`src/rtl/intr_pkg.sv`:
```
`default_nettype none
// ----------------------------------------------------------------------------
// intr_pkg : shared encodings for interrupt_controller (states, codes, priority)
// Rev 1.0
// ----------------------------------------------------------------------------
package intr_pkg;

  typedef logic [1:0] state_t;
  typedef logic [1:0] code_t;

  localparam logic [1:0] ST_KERNEL  = 2'd0;
  localparam logic [1:0] ST_USER    = 2'd1;
  localparam logic [1:0] ST_REQ     = 2'd2;
  localparam logic [1:0] ST_SERVICE = 2'd3;

  localparam logic [1:0] INT_NONE  = 2'd0;
  localparam logic [1:0] INT_TIMER = 2'd1;
  localparam logic [1:0] INT_IO    = 2'd2;
  localparam logic [1:0] INT_DISK  = 2'd3;

  // Fixed service order: io first, then disk, then the quantum timer.
  function automatic code_t prio_encode(input logic io, input logic disk, input logic tmr);
    code_t res;
    if (io)        res = INT_IO;
    else if (disk) res = INT_DISK;
    else if (tmr)  res = INT_TIMER;
    else           res = INT_NONE;
    return res;
  endfunction

endpackage
`default_nettype wire

```
`src/rtl/edge_pend.sv`:
```
`default_nettype none
// ----------------------------------------------------------------------------
// edge_pend : rising-edge detector feeding a sticky pending bit with clear
// Rev 1.0
// ----------------------------------------------------------------------------
module edge_pend (
  input  logic clk,
  input  logic rst,
  input  logic lvl_i,
  input  logic clr_i,
  output logic pend_o
);

  logic dly_q;
  logic pend_q;
  logic pend_d;
  logic rise;

  assign rise = lvl_i & ~dly_q;
  // A fresh edge wins over a same-cycle clear so it is serviced next time.
  assign pend_d = rise | (pend_q & ~clr_i);
  assign pend_o = pend_q;

  always_ff @(posedge clk or negedge rst) begin
    if (!rst) begin
      dly_q  <= 1'b0;
      pend_q <= 1'b0;
    end else begin
      dly_q  <= lvl_i;
      pend_q <= pend_d;
    end
  end

endmodule
`default_nettype wire

```
`src/rtl/interrupt_controller.sv`:
```
`default_nettype none
// ----------------------------------------------------------------------------
// interrupt_controller : latches io/disk/timer sources, raises intr in user mode
// Rev 1.0
// ----------------------------------------------------------------------------
module interrupt_controller #(
  parameter int QUANTUM = 1000,
  parameter int CNT_W   = 16,
  parameter int DATA_W  = 32
) (
  input  logic              clk,
  input  logic              rst,
  input  logic              userMode,
  input  logic              kernelMode,
  input  logic              inta,
  input  logic              clearIntr,
  input  logic              ioReq,
  input  logic              diskDone,
  input  logic [DATA_W-1:0] pc,
  output logic              intr,
  output logic [DATA_W-1:0] intCode,
  output logic [DATA_W-1:0] intPc,
  output logic              userRun
);

  import intr_pkg::*;

  state_t            state_q, state_d;
  code_t             code_q, code_d;
  logic [DATA_W-1:0] pc_q, pc_d;
  logic              intr_q;

  logic  io_pend, dk_pend, tmr_pend;
  logic  take;
  code_t take_code;
  logic  clr_io, clr_dk, clr_tmr;
  logic  enter_user;

  edge_pend u_io_pend (
    .clk    (clk),
    .rst    (rst),
    .lvl_i  (ioReq),
    .clr_i  (clr_io),
    .pend_o (io_pend)
  );

  edge_pend u_dk_pend (
    .clk    (clk),
    .rst    (rst),
    .lvl_i  (diskDone),
    .clr_i  (clr_dk),
    .pend_o (dk_pend)
  );

  assign take_code  = prio_encode(io_pend, dk_pend, tmr_pend);
  assign clr_io     = take && (take_code == INT_IO);
  assign clr_dk     = take && (take_code == INT_DISK);
  assign clr_tmr    = take && (take_code == INT_TIMER);
  assign enter_user = (state_d == ST_USER) && (state_q != ST_USER);

  always_comb begin
    state_d = state_q;
    code_d  = code_q;
    pc_d    = pc_q;
    take    = 1'b0;
    case (state_q)
      ST_KERNEL: begin
        if (userMode) state_d = ST_USER;
      end
      ST_USER: begin
        // A syscall takes precedence; any pending source waits for the next user run.
        if (kernelMode) begin
          state_d = ST_KERNEL;
        end else if (io_pend || dk_pend || tmr_pend) begin
          state_d = ST_REQ;
          take    = 1'b1;
          code_d  = take_code;
          pc_d    = pc;
        end
      end
      ST_REQ: begin
        if (inta) state_d = ST_SERVICE;
      end
      ST_SERVICE: begin
        if (userMode) begin
          state_d = ST_USER;
          code_d  = INT_NONE;
        end else if (clearIntr) begin
          state_d = ST_KERNEL;
          code_d  = INT_NONE;
        end
      end
      default: state_d = ST_KERNEL;
    endcase
  end

  generate
    if (QUANTUM > 0) begin : g_timer
      localparam logic [CNT_W-1:0] CNT_LAST = CNT_W'(QUANTUM - 1);
      logic [CNT_W-1:0] cnt_q, cnt_d;
      logic             tpend_q, tpend_d;
      logic             tick;

      // The expiring cycle itself counts as pending so a slice is exactly QUANTUM cycles.
      assign tick     = (state_q == ST_USER) && (cnt_q == CNT_LAST);
      assign tmr_pend = tpend_q | tick;
      assign tpend_d  = tmr_pend & ~clr_tmr;

      always_comb begin
        cnt_d = cnt_q;
        if (enter_user)              cnt_d = '0;
        else if (state_q == ST_USER) cnt_d = tick ? '0 : cnt_q + 1'b1;
      end

      always_ff @(posedge clk or negedge rst) begin
        if (!rst) begin
          cnt_q   <= '0;
          tpend_q <= 1'b0;
        end else begin
          cnt_q   <= cnt_d;
          tpend_q <= tpend_d;
        end
      end
    end else begin : g_no_timer
      assign tmr_pend = 1'b0;
    end
  endgenerate

  always_ff @(posedge clk or negedge rst) begin
    if (!rst) begin
      state_q <= ST_KERNEL;
      code_q  <= INT_NONE;
      pc_q    <= '0;
      intr_q  <= 1'b0;
    end else begin
      state_q <= state_d;
      code_q  <= code_d;
      pc_q    <= pc_d;
      intr_q  <= (state_d == ST_REQ);
    end
  end

  assign intr    = intr_q;
  assign intCode = {{(DATA_W-2){1'b0}}, code_q};
  assign intPc   = pc_q;
  assign userRun = (state_q == ST_USER);

endmodule
`default_nettype wire

```
`config.mk`:
```
export PLATFORM = asap7
export DESIGN_NAME = interrupt_controller
export DESIGN_NICKNAME = d
export VERILOG_FILES = /design/src/rtl/intr_pkg.sv /design/src/rtl/edge_pend.sv /design/src/rtl/interrupt_controller.sv
export SDC_FILE = /design/constraint.sdc
export NUM_CORES = 1
export LEC_CHECK = 0
export BUFFER_PORTS_ARGS = -buffer_cell BUFx2_ASAP7_75t_R
export CORE_UTILIZATION = 47
export CORNER = TC
export CTS_BUF_LIST = BUFx16f_ASAP7_75t_R
export DETAILED_ROUTE_END_ITERATION = 10
export GPL_ROUTABILITY_DRIVEN = 1
export HOLD_SLACK_MARGIN = 8.0
export PLACE_DENSITY = 0.86
export RECOVER_POWER = 25
export SKIP_CTS_REPAIR_TIMING = 1
export SLEW_MARGIN = 25
export SYNTH_ARGS = -nofsm -noshare
export SYNTH_HDL_FRONTEND = slang
export SYNTH_HIERARCHICAL = 1
export SYNTH_MINIMUM_KEEP_SIZE = 0
export SYNTH_SLANG_ARGS = --single-unit
```
`constraint.sdc`:
```
# times in ps, capacitances in fF
create_clock -name clk -period 290 [get_ports clk]
set_input_delay 58 -clock clk [delete_from_list [all_inputs] [get_ports clk]]
set_output_delay 58 -clock clk [all_outputs]
set_load 1 [all_outputs]
```
## After elaboration in Yosys (flattened, before gate mapping)

Cells that the tools add are included.

- Eq/ne operators: 13
- Reduce and logical (&&, ||, !) cells: 12
- Shift-type cells: 0
- Divide/modulo/power cells: 0
- Mux-type cells: 21
- Order comparisons: 0
- Multiply operators: 0
- $add $sub $neg: 1
- Bitwise gates (word level): 14

Operator list:

| kind | number |
|---|---|
| $mux W16 | 3 |
| $mux W2 | 12 |
| $add A16 B1 Y16 const B | 1 |
| $eq A16 B10 Y1 const B | 1 |
| $eq A2 B2 Y1 const B | 5 |
| $pmux W2 S4 | 1 |
| $eq A2 B1 Y1 const B | 3 |
| $not A1 Y1 | 6 |
| $and A1 B1 Y1 | 5 |
| $logic_and A1 B1 Y1 | 5 |
| $mux W1 | 4 |
| $ne A2 B1 Y1 const B | 2 |
| $pmux W2 S2 | 1 |
| $reduce_and A4 Y1 | 1 |
| $reduce_bool A2 Y1 | 2 |
| $ne A3 B3 Y1 const B | 1 |
| $or A1 B1 Y1 | 3 |
| $reduce_and A3 Y1 | 1 |
| $logic_not A2 Y1 | 1 |
| $logic_or A1 B1 Y1 | 2 |
| $ne A2 B2 Y1 const B | 1 |

- Bits in latches: 0
- Bits in registers: 58
- ROM bits: 0
- Output and inout bits: 66
- RAM bits: 0
- Bits of input ports: 40
- Memories: 0

## Depth between registers and ports, before layout

Gate-level depths: netlist (run 1).

- Depth after elaboration: 11
- Depth in mapped cells: 9
- Gate-level depth less buffers: 7

## By module

The synthesis (run 1) kept the hierarchy.

By module, submodules not included:

| module | cells an instance | area an instance (um2) | instances | seq. area each (um2) |
|---|---|---|---|---|
| interrupt_controller | 305 | 41.903 | 1 | 20.470 |
| edge_pend | 6 | 1.064 | 2 | 0.758 |

## Worst setup path before layout (run 1)

No wires, ideal clock.

- Path type: register to register
- Start point: register g_timer.cnt_q[2]
- End point: register g_timer.cnt_q[15]
- Period minus slack after synthesis: 315.3 ps
- Cell stages (with the launch flop): 6
- Arrival: 296.8 ps
- Path slack: -25.3 ps
- Path through: DFFASRHQNx1 > OR5x1 > OR5x1 > OR4x1 > XOR2x2 > AND2x4

- Longest elaborated chain between the ends: 10

RTL lines:

| item | RTL line | RTL |
|---|---|---|
| from (decl) | interrupt_controller.sv:100 | `logic [CNT_W-1:0] cnt_q, cnt_d;` |
| from (signal assigned) | interrupt_controller.sv:120 | `cnt_q <= cnt_d;` |
| $eq A16 B10 Y1 | interrupt_controller.sv:105 | `assign tick = (state_q == ST_USER) && (cnt_q == CNT_LAST);` |
| $logic_and A1 B1 Y1 | interrupt_controller.sv:105 |  |
| $or A1 B1 Y1 | interrupt_controller.sv:106 | `assign tmr_pend = tpend_q \| tick;` |
| $logic_or A1 B1 Y1 | interrupt_controller.sv:74 | `end else if (io_pend \|\| dk_pend \|\| tmr_pend) begin` |
| $mux W2 | interrupt_controller.sv:74 |  |
| $mux W2 | interrupt_controller.sv:72 | `if (kernelMode) begin` |
| $pmux W2 S4 | interrupt_controller.sv:66 | `case (state_q)` |
| $eq A2 B1 Y1 | interrupt_controller.sv:59 | `assign enter_user = (state_d == ST_USER) && (state_q != ST_USER);` |
| $logic_and A1 B1 Y1 | interrupt_controller.sv:59 |  |
| $mux W16 / $reduce_bool A2 Y1 (equally long branches) | n/a |  |

Several ways; a longest one is shown, not always the timed one. The select of a mux whose other input is x is not followed.
A chain may end at the register's enable or synchronous reset.

## Final worst setup path (run 1)

- Start point: register g_timer.cnt_q[2]
- End point: register g_timer.cnt_q[11]

The elaborated chain is that of the path after synthesis.

==> metrics.txt, run 1 <==
main combinational cell family by area after synthesis simple AND/OR/NAND/NOR gates; P_leak 0.0457 uW; synthesized-area fraction occupied by xor and xnor cells less than 1%; sw frac 34.4%; Post-DRT Antenna Nets 0; CTS tree done; failing checks negative setup slack; DRC Markers 0; Simple-Gate Fraction of Synth Area 18.4%; routed via count 3,226; post-synthesis cell type count 30; #FFs+latches synth 58; Initial Util 48.5%; CTS Buf Count 9; wire length per cell 1.57 um; Placer Congestion around 0.55; DP HPWL around 670 um; CP max FO 5; gr usage total approximately 8.3%; Power Internal 839 uW; Hold Startpoint diskDone; vias per cell 5.74; Worst setup SP type register; I/O pins 106; H-tree depth 3; Layout Skew 4.19 ps; drt total wl 884 um; Slew Limit Fails 0; Worst-Margin Slew between 100 and 150 ps; Worst-path clk slew 10 ps; GRT overflow 0; Die Ht 11.7 um; Cell Area, Synth approximately 44 sq um; RSZ-0062 raised after global routing true; Sw Pwr roughly 440 uW; largest net degree at the start of global routing 30; worst path arrival time 320 ps; first-pass GRT wire length 1.46 mm; placed cell areas around 55 sq um; IO Port Bufs 75; Die Wd 11.7 um; clock root cell BUFx16f; f_max 3410 MHz; pwr dens 21,500 nW/um^2; layout cell share with drive strength beyond 1 39.6%; Final Hold Viols 0; sequential power share a little under a third; max_slew headroom 57.0%; # rows 35; Final Cell Area roughly 59 sq um; worst r2r dst g_timer.cnt_q[11]$_DFFE_PN0P_; Hold Path End u_dk_pend/dly_q$_DFF_PN0_; 1st-iter DRT viols 88; clock sinks 58; die area 136 sq um; Clock Power Share between 20% and 30%; Final period util 101%; r2r startpoint g_timer.cnt_q[2]$_DFFE_PN0P_; min-delay worst type in -> reg; CP required 317 ps; R2R depth 7; syn avg cell area around 0.14 sq um; number of global-route vias before repair 3,192; Logic pwr share 42.1%; Final nets 527; adder-cell share of the synthesized area 0%; Final setup viols 13; peak supply drop between 7000 and 8000 uV; Final Critical Period 293 ps; post-synthesis sequential area ratio 49.9%; warning count from the yosys run 34; insertion delay to the later sink of the worst-skew pair 47 ps; Compound-Gate Fraction of Synth Area a little under a fifth; WHS Path Cells 1; Final Util 65.5%; Pre-antenna DRT Iters 3; crit path capture type register; clk buf depth 2; Max-Cap Viols 0; Antenna Cells 0; Gate Count Post-Synth between 300 and 400; kind of critical path reg -> reg; Area Overhead vs Synth 35.1%; Worst R2R Setup Slack -3 ps; status finished, violations left; setup ws final -3.33 ps; core area 90.8 sq um
==> sequential cells by signal, summed over array words and instances, names as in the netlist <==
register / flops
intPc: 32
g_timer.cnt_q: 16
code_q: 2
state_q: 2
g_timer.tpend_q: 1
intr: 1
u_dk_pend/dly_q: 1
u_dk_pend/pend_o: 1
u_io_pend/dly_q: 1
u_io_pend/pend_o: 1
==> cells in the mapped netlist <==
master / number / area [sq um]
AOI22x1: 4 / 0.583
NOR3x1: 2 / 0.321
OA211x2: 1 / 0.117
OAI21x1: 5 / 0.583
AND5x2: 1 / 0.292
TIELOx1: 1 / 0.0437
INVx3: 2 / 0.146
OR4x2: 1 / 0.117
OR3x1: 12 / 1.05
BUFx3: 4 / 0.350
NOR2x1: 6 / 0.525
AOI21x1: 12 / 1.40
OA21x2: 42 / 4.29
NAND2x1: 40 / 3.50
OR2x2: 4 / 0.350
INVx1: 51 / 2.23
AND2x4: 1 / 0.146
BUFx6f: 3 / 0.437
OR5x1: 2 / 0.233
AND4x1: 1 / 0.102
DFFASRHQNx1: 58 / 22.0
XOR2x2: 1 / 0.160
AND2x2: 6 / 0.525
AO22x2: 2 / 0.292
TIEHIx1: 3 / 0.131
AND3x1: 6 / 0.525
OR4x1: 4 / 0.408
AO21x2: 1 / 0.102
BUFx2: 34 / 2.48
AO21x1: 7 / 0.612
==> critical path, cell delays in order, from the launching register on <==
cell and delay, ps:
DFFASRHQNx1 73, OR5x1 52, BUFx3 23, OR2x2 27, OR3x1 33, OR2x2 28
NAND2x1 10, OA211x2 27
==> power by group through the flow <==
stage | clock [uW] | combinational [uW] | sequential (uW)
2_1_floorplan | 0 | 388 | 412
3_3_place_gp | 0 | 520 | 409
3_5_place_dp | 0 | 529 | 409
4_1_cts | 335 | 532 | 407
5_1_grt | 345 | 567 | 413
6_report | 333 | 539 | 407
==> routing by layer <==
| layer | wire [um] | part of all wire, % | up-vias | GRT usage, % |
|---|---|---|---|---|
| M3 | 436 | 49 | 224 | 16.5 |
| M7 | 0 | 0 | - | 0 |
| M5 | 65 | 7.4 | 0 | 4.78 |
| M1 | - | - | 1230 | - |
| M4 | 94 | 11 | 72 | 3.10 |
| M6 | 0 | 0 | 0 | 0 |
| M2 | 286 | 32 | 1700 | 16.6 |
==> layout make-up <==
| type | instances | area [sq um] |
|---|---|---|
| inverter | 53 | 2.38 |
| timing repair buffer | 116 | 9.52 |
| sequential | 58 | 22.0 |
| clock inverter | 7 | 0.452 |
| clock buffer | 9 | 2.89 |
| fill | 435 | 31.4 |
| tie | 88 | 3.85 |
| tap | 70 | 2.04 |
| multi-input combinational | 161 | 16.4 |
==> placed cells by master, fill, tap and decap left out, types with 9 or more instances in the layout <==
master,n
NAND2x1,39
DFFASRHQNx1,58
OA21x2,42
BUFx3,35
BUFx16f,9
TIEHIx1,58
AOI21x1,12
TIELOx1,30
BUFx2,75
OR3x1,12
INVx1,52
==> metrics by stage <==
step | setup WS (ps) | std cells | TNS, ps | hold WS (ps) | total power (uW)
final | -3.33 | 562 | -16.8 | 15.0 | 1280
after global routing | -11.0 | 562 | -210 | 14.5 | 1330
after CTS | -11.9 | 557 | -79.6 | 14.9 | 1270
after detailed placement | -6.38 | 541 | -30.9 | 63.3 | 938
after global placement | -5.41 | 541 | -7.89 | 63.7 | 929
after floorplan | -24.5 | 401 | -119 | 36.8 | 800
==> cell families after synthesis <==
group	Yosys count
AOI/OAI and AO/OA	74
buffers and inverters	94
DFF	58
xor gates and xnor gates	1
and+or+nand+nor	86
other	4
==> worst max path at each step <==
stage	depth (start not counted)	from	to	slack (ps)
after CTS	5	g_timer.cnt_q[2]$_DFFE_PN0P_	g_timer.cnt_q[15]$_DFFE_PN0P_	-12
final	7	g_timer.cnt_q[2]$_DFFE_PN0P_	g_timer.cnt_q[11]$_DFFE_PN0P_	-3
after global routing	7	g_timer.cnt_q[0]$_DFFE_PN0P_	g_timer.cnt_q[11]$_DFFE_PN0P_	-11
after floorplan	6	g_timer.cnt_q[0]$_DFFE_PN0P_	g_timer.cnt_q[15]$_DFFE_PN0P_	-24
after detailed placement	5	g_timer.cnt_q[2]$_DFFE_PN0P_	g_timer.cnt_q[15]$_DFFE_PN0P_	-6
after global placement	5	g_timer.cnt_q[2]$_DFFE_PN0P_	g_timer.cnt_q[15]$_DFFE_PN0P_	-5
No activity file was read; power rests on OpenSTA's default activity.
==> run 2, diff against run 1 <==
--- a/config.mk
+++ b/config.mk
@@ -21,3 +21,4 @@
 export SYNTH_HIERARCHICAL = 1
 export SYNTH_MINIMUM_KEEP_SIZE = 0
 export SYNTH_SLANG_ARGS = --single-unit
+export TNS_END_PERCENT = 20
==> metrics.txt, run 2 (synthesis gave the netlist of run 1 again) <==
P_leak 0.0470 uW (was 0.0457 uW); Placer Congestion 0.554 (was 0.546); Final Critical Period 295 ps (was 293 ps); CP max stage delay 59 ps (was 73 ps); first-pass GRT wire length 1.38 mm (was 1.46 mm); Final nets 531 (was 527); 1st-iter DRT viols 50 (was 88); setup ws final -4.80 ps (was -3.33 ps); crit-path cells BUFx3 > OR5x1 > BUFx3 > OR2x2 > OR3x1 > OR2x2 > NAND2x1 > OA211x2 (was OR5x1 > BUFx3 > OR2x2 > OR3x1 > OR2x2 > NAND2x1 > OA211x2); CTS tree done (unchanged); clock root cell BUFx16f (unchanged); Die Ht 11.7 um (unchanged); Final Hold Viols 0 (unchanged); die area 136 sq um (unchanged); pre-CTS setup slack -2.92 ps (was -6.38 ps); Layout Skew 3.04 ps (was 4.19 ps); core area 90.8 sq um (unchanged); # rows 35 (unchanged); insertion delay to the later sink of the worst-skew pair 46 ps (was 47 ps); Hold Path End u_dk_pend/dly_q$_DFF_PN0_ (unchanged); Max-Cap Viols 0 (unchanged); commonest non-fill, non-tap cells in the layout 75 x BUFx2, 58 x DFFASRHQNx1, 58 x TIEHIx1 (unchanged); peak supply drop 6510 uV (was 7490 uV); placed insts 536 (was 541); min-delay worst type in -> reg (unchanged); clk buf depth 2 (unchanged); f_max 3390 MHz (was 3410 MHz); Worst setup SP type register (unchanged); crit path capture type register (unchanged); commonest non-fill, non-tap cell in the layout BUFx2 (unchanged); GRT overflow 0 (unchanged); max reg flops 32 (unchanged); CP max FO 4 (was 5); Initial Util 48.5% (unchanged); WHS Path Cells 1 (unchanged); largest net degree at the start of global routing 32 (was 30); DP HPWL 671 um (was 668 um); Die Wd 11.7 um (unchanged); DRC Markers 0 (unchanged); IO Port Bufs 75 (unchanged); Filler cells 469 (was 435); Worst-path clk slew 9 ps (was 10 ps); gr usage total 7.82% (was 8.32%); I/O pins 106 (unchanged); Worst R2R Setup Slack -5 ps (was -3 ps); drt total wl 879 um (was 884 um); Hold Startpoint diskDone (unchanged); Post-DRT Antenna Nets 0 (unchanged); kind of critical path reg -> reg (unchanged); layout cell share with drive strength beyond 1 40.8% (was 39.6%); max_slew headroom 61.2% (was 57.0%); H-tree depth 3 (unchanged); Slew Limit Fails 0 (unchanged); cell family with most CP delay simple AND/OR/NAND/NOR gates (unchanged); CTS Buf Count 9 (unchanged); Pre-antenna DRT Iters 2 (was 3); worst r2r dst g_timer.cnt_q[11]$_DFFE_PN0P_ (unchanged); wire length per cell 1.56 um (was 1.57 um); final cell count without fillers 565 (was 562); number of global-route vias before repair 3,172 (was 3,192); CP max stage cell DFFASRHQNx1 (unchanged); worst path arrival time 321 ps (was 320 ps); CP required 316 ps (was 317 ps); vias per cell 5.75 (was 5.74); hold slack 16.6 ps (was 15.0 ps); r2r startpoint g_timer.cnt_q[4]$_DFFE_PN0P_ (was g_timer.cnt_q[2]$_DFFE_PN0P_); failing checks negative setup slack (unchanged); Antenna Cells 0 (unchanged); Worst-Margin Slew 124 ps (was 137 ps); RSZ-0062 raised after global routing true (unchanged); Area Overhead vs Synth 36.5% (was 35.1%); R2R depth 8 (was 7); Final setup viols 11 (was 13); Final period util 102% (was 101%); pwr dens 21,500 nW/um^2 (about the same); status finished, violations left (unchanged); worst path bufs/invs 2 (was 1); clock sinks 58 (unchanged); routed via count 3,251 (was 3,226)
## run 2: final cells by class
type	instances	area [sq um]	share of cell area, %
clock buffer	9	2.89	4.80
timing repair buffer	120	10.1	16.8
sequential	58	22.0	36.6
clock inverter	6	0.350	0.582
tap	70	2.04	3.40
tie	88	3.85	6.40
inverter	53	2.38	3.95
multi-input combinational	161	16.5	27.5
## run 2: layer usage
metal | wire, um | global-route usage [%]
M7 | 0 | 0
M6 | 0 | 0
M2 | 294 | 14.8
M4 | 97 | 4.40
M5 | 59 | 3.76
M3 | 428 | 15.5
## run 2: how the worst max path moves through the flow
stage / startpoint / depth (start not counted) / slack [ps] / end
detailed placement: g_timer.cnt_q[0]$_DFFE_PN0P_ / 5 / -3 / g_timer.cnt_q[15]$_DFFE_PN0P_
global placement: g_timer.cnt_q[0]$_DFFE_PN0P_ / 5 / -2 / g_timer.cnt_q[15]$_DFFE_PN0P_
finish: g_timer.cnt_q[4]$_DFFE_PN0P_ / 8 / -5 / g_timer.cnt_q[11]$_DFFE_PN0P_
floorplan: g_timer.cnt_q[0]$_DFFE_PN0P_ / 6 / -24 / g_timer.cnt_q[15]$_DFFE_PN0P_
CTS: g_timer.cnt_q[0]$_DFFE_PN0P_ / 5 / -4 / g_timer.cnt_q[15]$_DFFE_PN0P_
global route: g_timer.cnt_q[4]$_DFFE_PN0P_ / 8 / -10 / g_timer.cnt_q[11]$_DFFE_PN0P_
## run 2: worst reg2reg max path, stage delays in order, from the launching register on
cell         delay (ps)
DFFASRHQNx1          59
BUFx3                24
OR5x1                43
BUFx3                24
OR2x2                28
OR3x1                34
OR2x2                27
NAND2x1              10
OA211x2              27
## run 2: metrics by stage
step	total power (uW)	util [%]	TNS (ps)	instance area [sq um]
after floorplan	795	-	-226	47.7
after global placement	924	60.4	-1.63	54.9
after detailed placement	934	60.4	-3.56	54.9
after CTS	1260	64.0	-25.1	58.1
after global routing	1340	66.2	-130	60.1
final	1290	66.2	-21.5	60.1
## run 2: where the power goes
group / total (uW) / internal, uW / switching [uW]
registers: 414 / 345 / 68.9
logic: 553 / 288 / 265
clock network: 326 / 217 / 109
total: 1290 / 850 / 443
==> run 3, diff against run 2 <==
--- a/config.mk
+++ b/config.mk
@@ -13,7 +13,7 @@
 export GPL_ROUTABILITY_DRIVEN = 1
 export HOLD_SLACK_MARGIN = 8.0
 export PLACE_DENSITY = 0.86
-export RECOVER_POWER = 25
+export RECOVER_POWER = 50
 export SKIP_CTS_REPAIR_TIMING = 1
 export SLEW_MARGIN = 25
 export SYNTH_ARGS = -nofsm -noshare
==> metrics.txt, run 3 (synthesis gave the netlist of run 1 again) <==
1st-iter DRT viols 50 (unchanged); pre-CTS setup slack -2.92 ps (unchanged); min-delay worst type in -> reg (unchanged); DP HPWL 671 um (unchanged); wire length per cell 1.56 um (unchanged); crit path capture type register (unchanged); CTS Buf Count 9 (unchanged); Logic pwr share 42.8% (about the same); Initial Util 48.5% (unchanged); RSZ-0062 raised after global routing true (unchanged); max_slew headroom 56.3% (was 61.2%); placed cell areas 54.9 sq um (unchanged); insertion delay to the later sink of the worst-skew pair 46 ps (about the same); kind of critical path reg -> reg (unchanged); first-pass GRT wire length 1.38 mm (unchanged); setup ws final -4.80 ps (unchanged); max reg flops 32 (unchanged); Power Internal 849 uW (was 850 uW); Filler cells 470 (was 469); Crit. Startpoint g_timer.cnt_q[4]$_DFFE_PN0P_ (unchanged); failing checks negative setup slack (unchanged); Worst-Margin Slew 140 ps (was 124 ps); number of global-route vias before repair 3,172 (unchanged); Slew Limit Fails 0 (unchanged); GRT overflow 0 (unchanged); worst path arrival time 321 ps (about the same); Area Overhead vs Synth 36.4% (was 36.5%); Max-Cap Viols 0 (unchanged); commonest non-fill, non-tap cells in the layout 76 x BUFx2, 58 x DFFASRHQNx1, 58 x TIEHIx1 (was 75 x BUFx2, 58 x DFFASRHQNx1, 58 x TIEHIx1); status finished, violations left (unchanged); pwr dens 21,500 nW/um^2 (about the same); Layout Skew 3.04 ps (unchanged); Antenna Cells 0 (unchanged); P_leak 0.0469 uW (was 0.0470 uW); DRC Markers 0 (unchanged); largest net degree at the start of global routing 32 (unchanged); die area 136 sq um (unchanged); Die Ht 11.7 um (unchanged); Sw Pwr 443 uW (about the same); Post-DRT Antenna Nets 0 (unchanged); Final setup viols 11 (unchanged); vias per cell 5.76 (was 5.75); r2r startpoint g_timer.cnt_q[4]$_DFFE_PN0P_ (unchanged); CP max FO 4 (unchanged); # rows 35 (unchanged); commonest non-fill, non-tap cell in the layout BUFx2 (unchanged); drt total wl 879 um (unchanged); sw frac 34.3% (about the same); clock root cell BUFx16f (unchanged); CTS tree done (unchanged); I/O pins 106 (unchanged); Worst-path clk slew 9 ps (about the same); clk buf depth 2 (unchanged); Final Hold Viols 0 (unchanged); Worst setup SP type register (unchanged); Final Critical Period 295 ps (unchanged); routed via count 3,252 (was 3,251); f_max 3390 MHz (unchanged); Placer Congestion 0.554 (unchanged); Final nets 531 (unchanged); Clock Power Share 25.2% (about the same); CP required 316 ps (about the same); core area 90.8 sq um (unchanged); peak supply drop 6510 uV (about the same); IO Port Bufs 75 (unchanged); H-tree depth 3 (unchanged); Die Wd 11.7 um (unchanged); layout cell share with drive strength beyond 1 40.8% (unchanged); Pre-antenna DRT Iters 2 (unchanged); Final period util 102% (unchanged); Hold Startpoint diskDone (unchanged); gr usage total 7.82% (unchanged); clock sinks 58 (unchanged); sequential power share 32.0% (about the same); Final Cell Area 60.0 sq um (was 60.1 sq um)
## run 3: cell count changes in the layout (fill, tap and decap cells not counted)
cell,previous run,this run
BUFx2,75,76
BUFx6f,5,4
## run 3: stage by stage
stage | utilization, % | setup TNS, ps | instances | hold WS [ps] | total power [uW]
after CTS | 64.0 | -25.1 | 551 | 15.8 | 1260
after global routing | 66.1 | -130 | 565 | 14.2 | 1340
after floorplan | - | -226 | 401 | 36.8 | 795
after global placement | 60.4 | -1.63 | 536 | 63.2 | 924
final | 66.1 | -21.5 | 565 | 16.6 | 1290
after detailed placement | 60.4 | -3.56 | 536 | 63.6 | 934
## run 3: area by class of cell
type | instances | area (sq um) | share of cell area, %
flip-flops and latches | 58 | 22.0 | 36.6
multi-input cells | 161 | 16.5 | 27.5
repair buffers | 120 | 10.0 | 16.7
tie cells | 88 | 3.85 | 6.41
clock buffers | 9 | 2.89 | 4.81
inverters | 53 | 2.38 | 3.96
well taps | 70 | 2.04 | 3.40
clock inverters | 6 | 0.350 | 0.583
## run 3: critical path, cell delays in order (launching register included)
cell         delay [ps]
DFFASRHQNx1          59
BUFx3                24
OR5x1                43
BUFx3                24
OR2x2                27
OR3x1                33
OR2x2                27
NAND2x1              10
OA211x2              27
## run 3: worst paths after layout
path	end	slack [ps]	depth (start not counted)
max	g_timer.cnt_q[11]$_DFFE_PN0P_	-5	8
min	u_dk_pend/dly_q$_DFF_PN0_	17	1
max reg2reg	g_timer.cnt_q[11]$_DFFE_PN0P_	-5	8
min reg2reg	u_dk_pend/pend_o$_DFF_PN0_	63	1
max in group asynchronous	code_q[1]$_DFFE_PN0P_	136	2
min in group asynchronous	intPc[8]$_DFFE_PN0P_	30	1
## run 3: routing by layer
| metal | track usage (%) | vias to the layer above | routed length [um] |
|---|---|---|---|
| M1 | - | 1237 | - |
| M6 | 0 | 0 | 0 |
| M7 | 0 | - | 0 |
| M3 | 15.5 | 225 | 428 |
| M2 | 14.8 | 1726 | 294 |
| M4 | 4.40 | 64 | 97 |
| M5 | 3.76 | 0 | 59 |
## run 3: power groups by stage
| stage | logic (uW) | clock network [uW] | registers, uW |
|---|---|---|---|
| 4_1_cts | 522 | 326 | 411 |
| 3_5_place_dp | 522 | 0 | 412 |
| 3_3_place_gp | 513 | 0 | 412 |
| 2_1_floorplan | 384 | 0 | 412 |
| 5_1_grt | 580 | 337 | 420 |
| 6_report | 553 | 326 | 414 |
